`config.mk`:
```
export PLATFORM = asap7
export DESIGN_NAME = grid_write_scheduler
export DESIGN_NICKNAME = d
export VERILOG_FILES = /design/src/rtl/grid_write_scheduler.sv
export SDC_FILE = /design/constraint.sdc
export NUM_CORES = 2
export LEC_CHECK = 0
export ABC_AREA = 1
export BUFFER_PORTS_ARGS = -buffer_cell BUFx3_ASAP7_75t_R
export CORE_MARGIN = 1.5
export CORE_UTILIZATION = 67
export CORNER = TC
export DETAILED_ROUTE_END_ITERATION = 7
export PLACE_DENSITY = 0.9
export SKIP_LAST_GASP = 1
export SYNTH_ARGS = -nofsm -noshare
export SYNTH_HDL_FRONTEND = slang
export SYNTH_SLANG_ARGS = --single-unit
```
`constraint.sdc`:
```
# times in ps, capacitances in fF
create_clock -name clk -period 950 [get_ports clk]
set_clock_uncertainty 10 [all_clocks]
set_input_delay 47.5 -clock clk [delete_from_list [all_inputs] [get_ports clk]]
set_output_delay 47.5 -clock clk [all_outputs]
set_load 2 [all_outputs]
```
`src/rtl/grid_write_scheduler.sv`:
```
// grid_write_scheduler
//   Owns the 1-bit-per-cell display bitmap (GRID_ROWS x GRID_COLS, row-major)
//   read by the video scan path. Two requesters share write access through a
//   round-robin arbiter, and a clear command walks the whole bitmap to zero,
//   one cell per cycle.
//
// Ports
//   clk, reset_n              clock, asynchronous active-low reset
//   req0_valid/addr/data      requester 0 write (addr = row*GRID_COLS+col)
//   req0_ready                combinational grant to requester 0
//   req1_valid/addr/data      requester 1 write
//   req1_ready                combinational grant to requester 1
//   clear_start               1-cycle pulse, starts a full-grid clear
//   clear_busy                high while the clear sequence runs
//   clear_done                1-cycle pulse after the last cell is cleared
//   err_oob                   1-cycle pulse after an accepted write with addr >= CELLS
//   grid_ram                  registered bitmap, bit i = cell i
module grid_write_scheduler #(
  parameter int GRID_ROWS = 30,
  parameter int GRID_COLS = 40,
  parameter int ADDR_W    = 11,
  localparam int CELLS    = GRID_ROWS * GRID_COLS
) (
  input  logic              clk,
  input  logic              reset_n,
  input  logic              req0_valid,
  input  logic [ADDR_W-1:0] req0_addr,
  input  logic              req0_data,
  output logic              req0_ready,
  input  logic              req1_valid,
  input  logic [ADDR_W-1:0] req1_addr,
  input  logic              req1_data,
  output logic              req1_ready,
  input  logic              clear_start,
  output logic              clear_busy,
  output logic              clear_done,
  output logic              err_oob,
  output logic [CELLS-1:0]  grid_ram
);

  localparam logic ST_IDLE  = 1'b0;
  localparam logic ST_CLEAR = 1'b1;

  localparam logic [ADDR_W-1:0] LAST_CELL = ADDR_W'(CELLS - 1);
  // One extra bit so the bound still compares correctly when 2**ADDR_W == CELLS.
  localparam logic [ADDR_W:0]   CELL_LIMIT = (ADDR_W + 1)'(CELLS);

  logic              state;
  logic [ADDR_W-1:0] clear_ptr;
  logic              last_grant;   // 0 = req0 won last transfer, 1 = req1

  logic              arb_open;
  logic              xfer0;
  logic              xfer1;
  logic              wr_en;
  logic [ADDR_W-1:0] wr_addr;
  logic              wr_data;
  logic              wr_in_range;

  // A requester's ready never looks at its own valid: it is granted unless the
  // other side is also asking and it was the one served last.
  always_comb begin
    arb_open    = (state == ST_IDLE) && !clear_start;
    req0_ready  = arb_open && (!req1_valid || last_grant);
    req1_ready  = arb_open && (!req0_valid || !last_grant);
    xfer0       = req0_valid && req0_ready;
    xfer1       = req1_valid && req1_ready;
    wr_en       = xfer0 || xfer1;
    wr_addr     = xfer1 ? req1_addr : req0_addr;
    wr_data     = xfer1 ? req1_data : req0_data;
    wr_in_range = ({1'b0, wr_addr} < CELL_LIMIT);
  end

  assign clear_busy = (state == ST_CLEAR);

  always_ff @(posedge clk or negedge reset_n) begin
    if (!reset_n) begin
      state      <= ST_IDLE;
      clear_ptr  <= '0;
      last_grant <= 1'b1;
      clear_done <= 1'b0;
      err_oob    <= 1'b0;
      grid_ram   <= '0;
    end else begin
      clear_done <= 1'b0;
      err_oob    <= 1'b0;
      case (state)
        ST_IDLE: begin
          if (clear_start) begin
            state     <= ST_CLEAR;
            clear_ptr <= '0;
          end else if (wr_en) begin
            last_grant <= xfer1;
            if (wr_in_range) begin
              grid_ram[wr_addr] <= wr_data;
            end else begin
              err_oob <= 1'b1;
            end
          end
        end
        ST_CLEAR: begin
          grid_ram[clear_ptr] <= 1'b0;
          clear_ptr           <= clear_ptr + 1'b1;
          if (clear_ptr == LAST_CELL) begin
            state      <= ST_IDLE;
            clear_done <= 1'b1;
          end
        end
        default: state <= ST_IDLE;
      endcase
    end
  end

endmodule

```
* After elaboration in Yosys (flattened, before gate mapping)
Index checks and enable logic that the tools add are counted.
** Storage, ports and cells
- Flip-flop bits (word level) :: 1215
- Word-level logic and storage cells :: 59
- Output and inout bits :: 1205
** Operators by class
- $lt $le $gt $ge :: 5
- Add/sub/neg operators :: 1
- Multiplexer cells :: 22
- Eq/ne operators :: 5
- Bitwise operators :: 4
- Reductions and logical operators :: 16
** Operators by type and width (count)
- $mux 1200 :: 3
- $pmux 1200 s2 :: 1
- $and 1200x1200->1200 :: 1
- $bwmux 1200 :: 1
- $not 1200->1200 :: 1
- $lt 11x12->1 const B :: 2
- $demux 1 s11 :: 2
- $ge 11x1->1 const B :: 2
- $mux 11 :: 2
- $pmux 11 s2 :: 1
- $add 11x1->11 const B :: 1
- $eq 11x11->1 const B :: 1
- $lt 11x11->1 const B :: 1
- $mux 1 :: 11
- $ne 2x2->1 const B :: 4
- $logic_and 1x1->1 :: 7
- $reduce_and 3->1 :: 2
- $logic_not 1->1 :: 4
- $logic_or 1x1->1 :: 3
- $not 1->1 :: 2
- $pmux 1 s2 :: 1

* Logic depth before layout (Yosys ltp)
- Depth after elaboration :: 14
- Gate-level depth with buffers :: 17

* Least setup slack after synthesis
Ideal clock, no wire load.
- Kind :: register to register
- Start :: reg state (netlist: clear_busy)
- End :: reg grid_ram[438]
- Arrival :: 423.5 ps
- Setup slack :: 494.7 ps
- Setup time :: 21.8 ps
- Cell stages (with the launch flop) :: 17
- Buffers on the path :: 3
- Required time :: 918.2 ps
- Path through :: DFFASRHQNx1 > BUFx6f > INVx4 > NOR2x2 > NAND2x2 > BUFx6f > OAI21x1 > OAI21x1 > NOR2x2 > NAND2x1 > INVx2 > NAND2x1 > BUFx2 > NOR2x1 > AOI21x1 > NAND2x1 > NAND2x1
** Between the ends
- Longest elaborated chain between the ends :: 14
** Ends and longest elaborated chain
- start: declaration :: RTL line 48 : logic state;
- start signal: assignment :: RTL line 78 : state <= ST_IDLE;
- start signal: assignment :: RTL line 90 : state <= ST_CLEAR;
- start signal: assignment :: RTL line 105 : state <= ST_IDLE;
- $not 1->1 (no line)
- $logic_and 1x1->1 :: RTL line 63 : arb_open = (state == ST_IDLE) && !clear_start;
- $logic_and 1x1->1 :: RTL line 65 : req1_ready = arb_open && (!req0_valid || !last_grant);
- $logic_and 1x1->1 :: RTL line 67 : xfer1 = req1_valid && req1_ready;
- $mux 11 :: RTL line 69 : wr_addr = xfer1 ? req1_addr : req0_addr;
- $lt 11x12->1 (not written as such) / $ge 11x1->1 (equally long branches) :: RTL line 95 : grid_ram[wr_addr] <= wr_data;
- $logic_and 1x1->1 (not written as such) :: RTL line 95
- $mux 1 (not written as such) :: RTL line 95
- $demux 1 s11 :: RTL line 95
- $bwmux 1200 :: RTL line 95
- $mux 1200 :: RTL line 94 : if (wr_in_range) begin
- $mux 1200 :: RTL line 92 : end else if (wr_en) begin
- $mux 1200 :: RTL line 89 : if (clear_start) begin
- $pmux 1200 s2 :: RTL line 87 : case (state)
- end signal: indexed assignment :: RTL line 95
- end: declaration :: RTL line 38 : output logic [CELLS-1:0] grid_ram
Several ways; a longest one is shown, not always the timed one. The select of a mux whose other input is x is not followed.
A chain may end at the register's enable or synchronous reset.

* Final worst setup path
- Start :: reg state (netlist: clear_busy)
- End :: reg grid_ram[268]
The elaborated chain is that of the path after synthesis.

==> results.sh <==
export IMPL_status="finished, violations left"
export IMPL_violations="max-slew violations"
export IMPL_r2r_start="clear_busy$_DFF_PN0_"
export IMPL_p_per_area_nw_per_um2=2950
export IMPL_ys_top_cells_by_area="DFFASRHQNx1 (25%), NAND2x1 (24%), OAI21x1 (15%)"
export IMPL_period_share_pct=92.2
export IMPL_clk_latency_ps=106
export IMPL_synth_cells=16360
export IMPL_async_flop_share_pct=100
export IMPL_postCtsSetupBuffers=0
export IMPL_cts_buffers=75
export IMPL_initial_utilization_pct=67.2
export IMPL_routed_wl_um=66500
export IMPL_dieWidth_um=55.2
export IMPL_yosysTopAreaCell="DFFASRHQNx1"
export IMPL_io_pins=1234
export IMPL_ys_warn_count=1
export IMPL_hold_viol_final=0
export IMPL_hold_ws_ps=23.9
export IMPL_grt_use_total_pct=25.1
export IMPL_clk_pin_slew_ps=17
export IMPL_avgSynthCellArea_sq_um=0.112
export IMPL_firstDrtPassIters=8
export IMPL_vdd_drop_max_uv=2170
export IMPL_die_height_um=55.2
export IMPL_cts_tree="built"
export IMPL_vias=161324
export IMPL_crit_start="clear_busy$_DFF_PN0_"
export IMPL_end_kind="register"
export IMPL_ys_types=29
export IMPL_seq_area_frac_synth_pct=25.2
export IMPL_ant_nets=0
export IMPL_cts_hold_buf=11
export IMPL_setup_viol_count_final=0
export IMPL_power_leakage_uw=1.42
export IMPL_grt_overflow=0
export IMPL_required_ps=1033
export IMPL_port_buffer_count=1233
export IMPL_num_antenna_cells=0
export IMPL_ctsHtreeMaxLevel=3
export IMPL_relSlewSlack_pct=-71.3
export IMPL_gp_congestion=0.641
export IMPL_ys_flop_type="DFFASRHQNx1"
export IMPL_setup_tns_ps=0
export IMPL_cts_root_buf="BUFx16f"
export IMPL_grt_start_max_net_pins=159
export IMPL_synth_commonest_cells="NAND2x1 (4930), NOR2x1 (2471), OAI21x1 (2419)"
export IMPL_synth_top_area_share_pct=25.2
export IMPL_utilization_pct=73.1
export IMPL_core_area_sq_um=2720
export IMPL_via_per_inst=8.73
export IMPL_clock_path_buffers=3
export IMPL_drc=0
export IMPL_rsz0062_at_grt="false"
export IMPL_critPathLaunchType="register"
export IMPL_max_freq_ghz=1.14
export IMPL_wire_per_inst_um=3.60
export IMPL_final_net_count=17879
export IMPL_worstSetupPathType="register to register"
export IMPL_critPathMaxFanout=77
export IMPL_drt_iter0_drc=4434
export IMPL_min_period_ps=876
export IMPL_syn_cell_area_sq_um=1830
export IMPL_hpwlAfterDp_um=44400
export IMPL_grt_pass1_wl_um=91400
export IMPL_worstMarginPinSlew_ps=548
export IMPL_layout_drive_gt1_share_pct=10.6
export IMPL_drv_cap=0
export IMPL_hold_path_class="primary input to register"
export IMPL_ys_ff_latch=1215
export IMPL_synth_most_common_cell="NAND2x1"
export IMPL_drv_slew=831
export IMPL_worst_ep_arrival_time_ps=959
export IMPL_grt_pass1_vias=134723
export IMPL_hold_start="req1_addr[10]"
export IMPL_clock_sinks=1215
export IMPL_rows=193
export IMPL_area_growth_pct=8.69
export IMPL_die_area_sq_um=3050
## final timing paths
| check | cells after the start | slack (ps) | end |
|---|---|---|---|
| max | 14 | 74 | grid_ram[268]$_DFFE_PN0P_ |
| min | 6 | 24 | err_oob$_DFF_PN0_ |
| max reg2reg | 14 | 74 | grid_ram[268]$_DFFE_PN0P_ |
| min reg2reg | 3 | 66 | grid_ram[944]$_DFFE_PN0P_ |
| max in group asynchronous | 8 | 574 | grid_ram[79]$_DFFE_PN0P_ |
| min in group asynchronous | 5 | 24 | grid_ram[367]$_DFFE_PN0P_ |
## stage by stage
| step | cell area, sq um | total power (uW) | setup slack [ps] | instances |
|---|---|---|---|---|
| final | 1990 | 5860 | 73.8 | 18484 |
| after global routing | 1990 | 5950 | 64.1 | 18484 |
| after CTS | 1980 | 5780 | 107 | 18467 |
| after detailed placement | 1940 | 4270 | 120 | 18326 |
| after global placement | 1940 | 4250 | 130 | 18324 |
| after floorplan | 1880 | 3440 | 495 | 17574 |
## per-layer routing
layer | vias to the layer above | GRT usage, % | wire, um
M1 | 53087 | - | -
M2 | 83897 | 50.9 | 14800
M3 | 21204 | 47.1 | 29900
M4 | 2932 | 17.3 | 17500
M5 | 176 | 9.01 | 4120
M6 | 28 | 0.282 | 223
M7 | - | 0.279 | 90
## power breakdown
group / internal (uW) / leakage [uW] / total, uW / switching (uW)
Sequential: 1590 / 0.203 / 1760 / 178
Combinational: 978 / 1.15 / 2550 / 1570
Clock: 926 / 0.0645 / 1550 / 627
Total: 3490 / 1.42 / 5860 / 2370
## critical path, stage by stage (launching register included)
cell         delay, ps
DFFASRHQNx1        105
INVx13              43
NOR2x2              49
NAND2x2             44
OR3x1               42
NAND2x1             15
BUFx3               55
INVx1              102
NAND2x1             72
NOR2x1              93
BUFx6f              61
NAND2x1             43
OAI21x1             18
NAND2x1             23
NAND2x1             11
## flip-flops by register name (all words and copies together), names as in the netlist
signal / flops
grid_ram: 1200
clear_ptr: 11
clear_busy: 1
clear_done: 1
err_oob: 1
last_grant: 1
## final cells by class
type	count	area [sq um]
Clock inverter	15	1.55
Inverter	1252	55.2
Fill cell	13476	733
Tap cell	581	16.9
Multi-Input combinational cell	12383	1190
Tie cell	1215	53.1
Sequential cell	1215	461
Timing Repair Buffer	1708	167
Clock buffer	115	39.4
## cell usage in the layout (no fill, tap or decap), types with 53 or more instances in the layout
cell type and instances:
NOR2x1 2471, DFFASRHQNx1 1215, NAND2x1 4929, OR3x1 1237, INVx1 1239, BUFx3 1532
BUFx6f 107, BUFx10 53, TIEHIx1 1215, OAI21x1 2419, AOI21x1 1201, BUFx24 90
## kinds of logic (layout without fill, tap and decap cells)
group | count (synthesis) | in the layout | share of synthesized area [%]
and+or+nand+nor | 8742 | 8742 | 42.1
AOI/OAI and AO/OA | 3641 | 3641 | 23.2
buffers and inverters | 2761 | 3090 | 9.52
DFF | 1215 | 1215 | 25.2
other | 1 | 1215 | 0.00239
No activity file was read; power rests on OpenSTA's default activity.
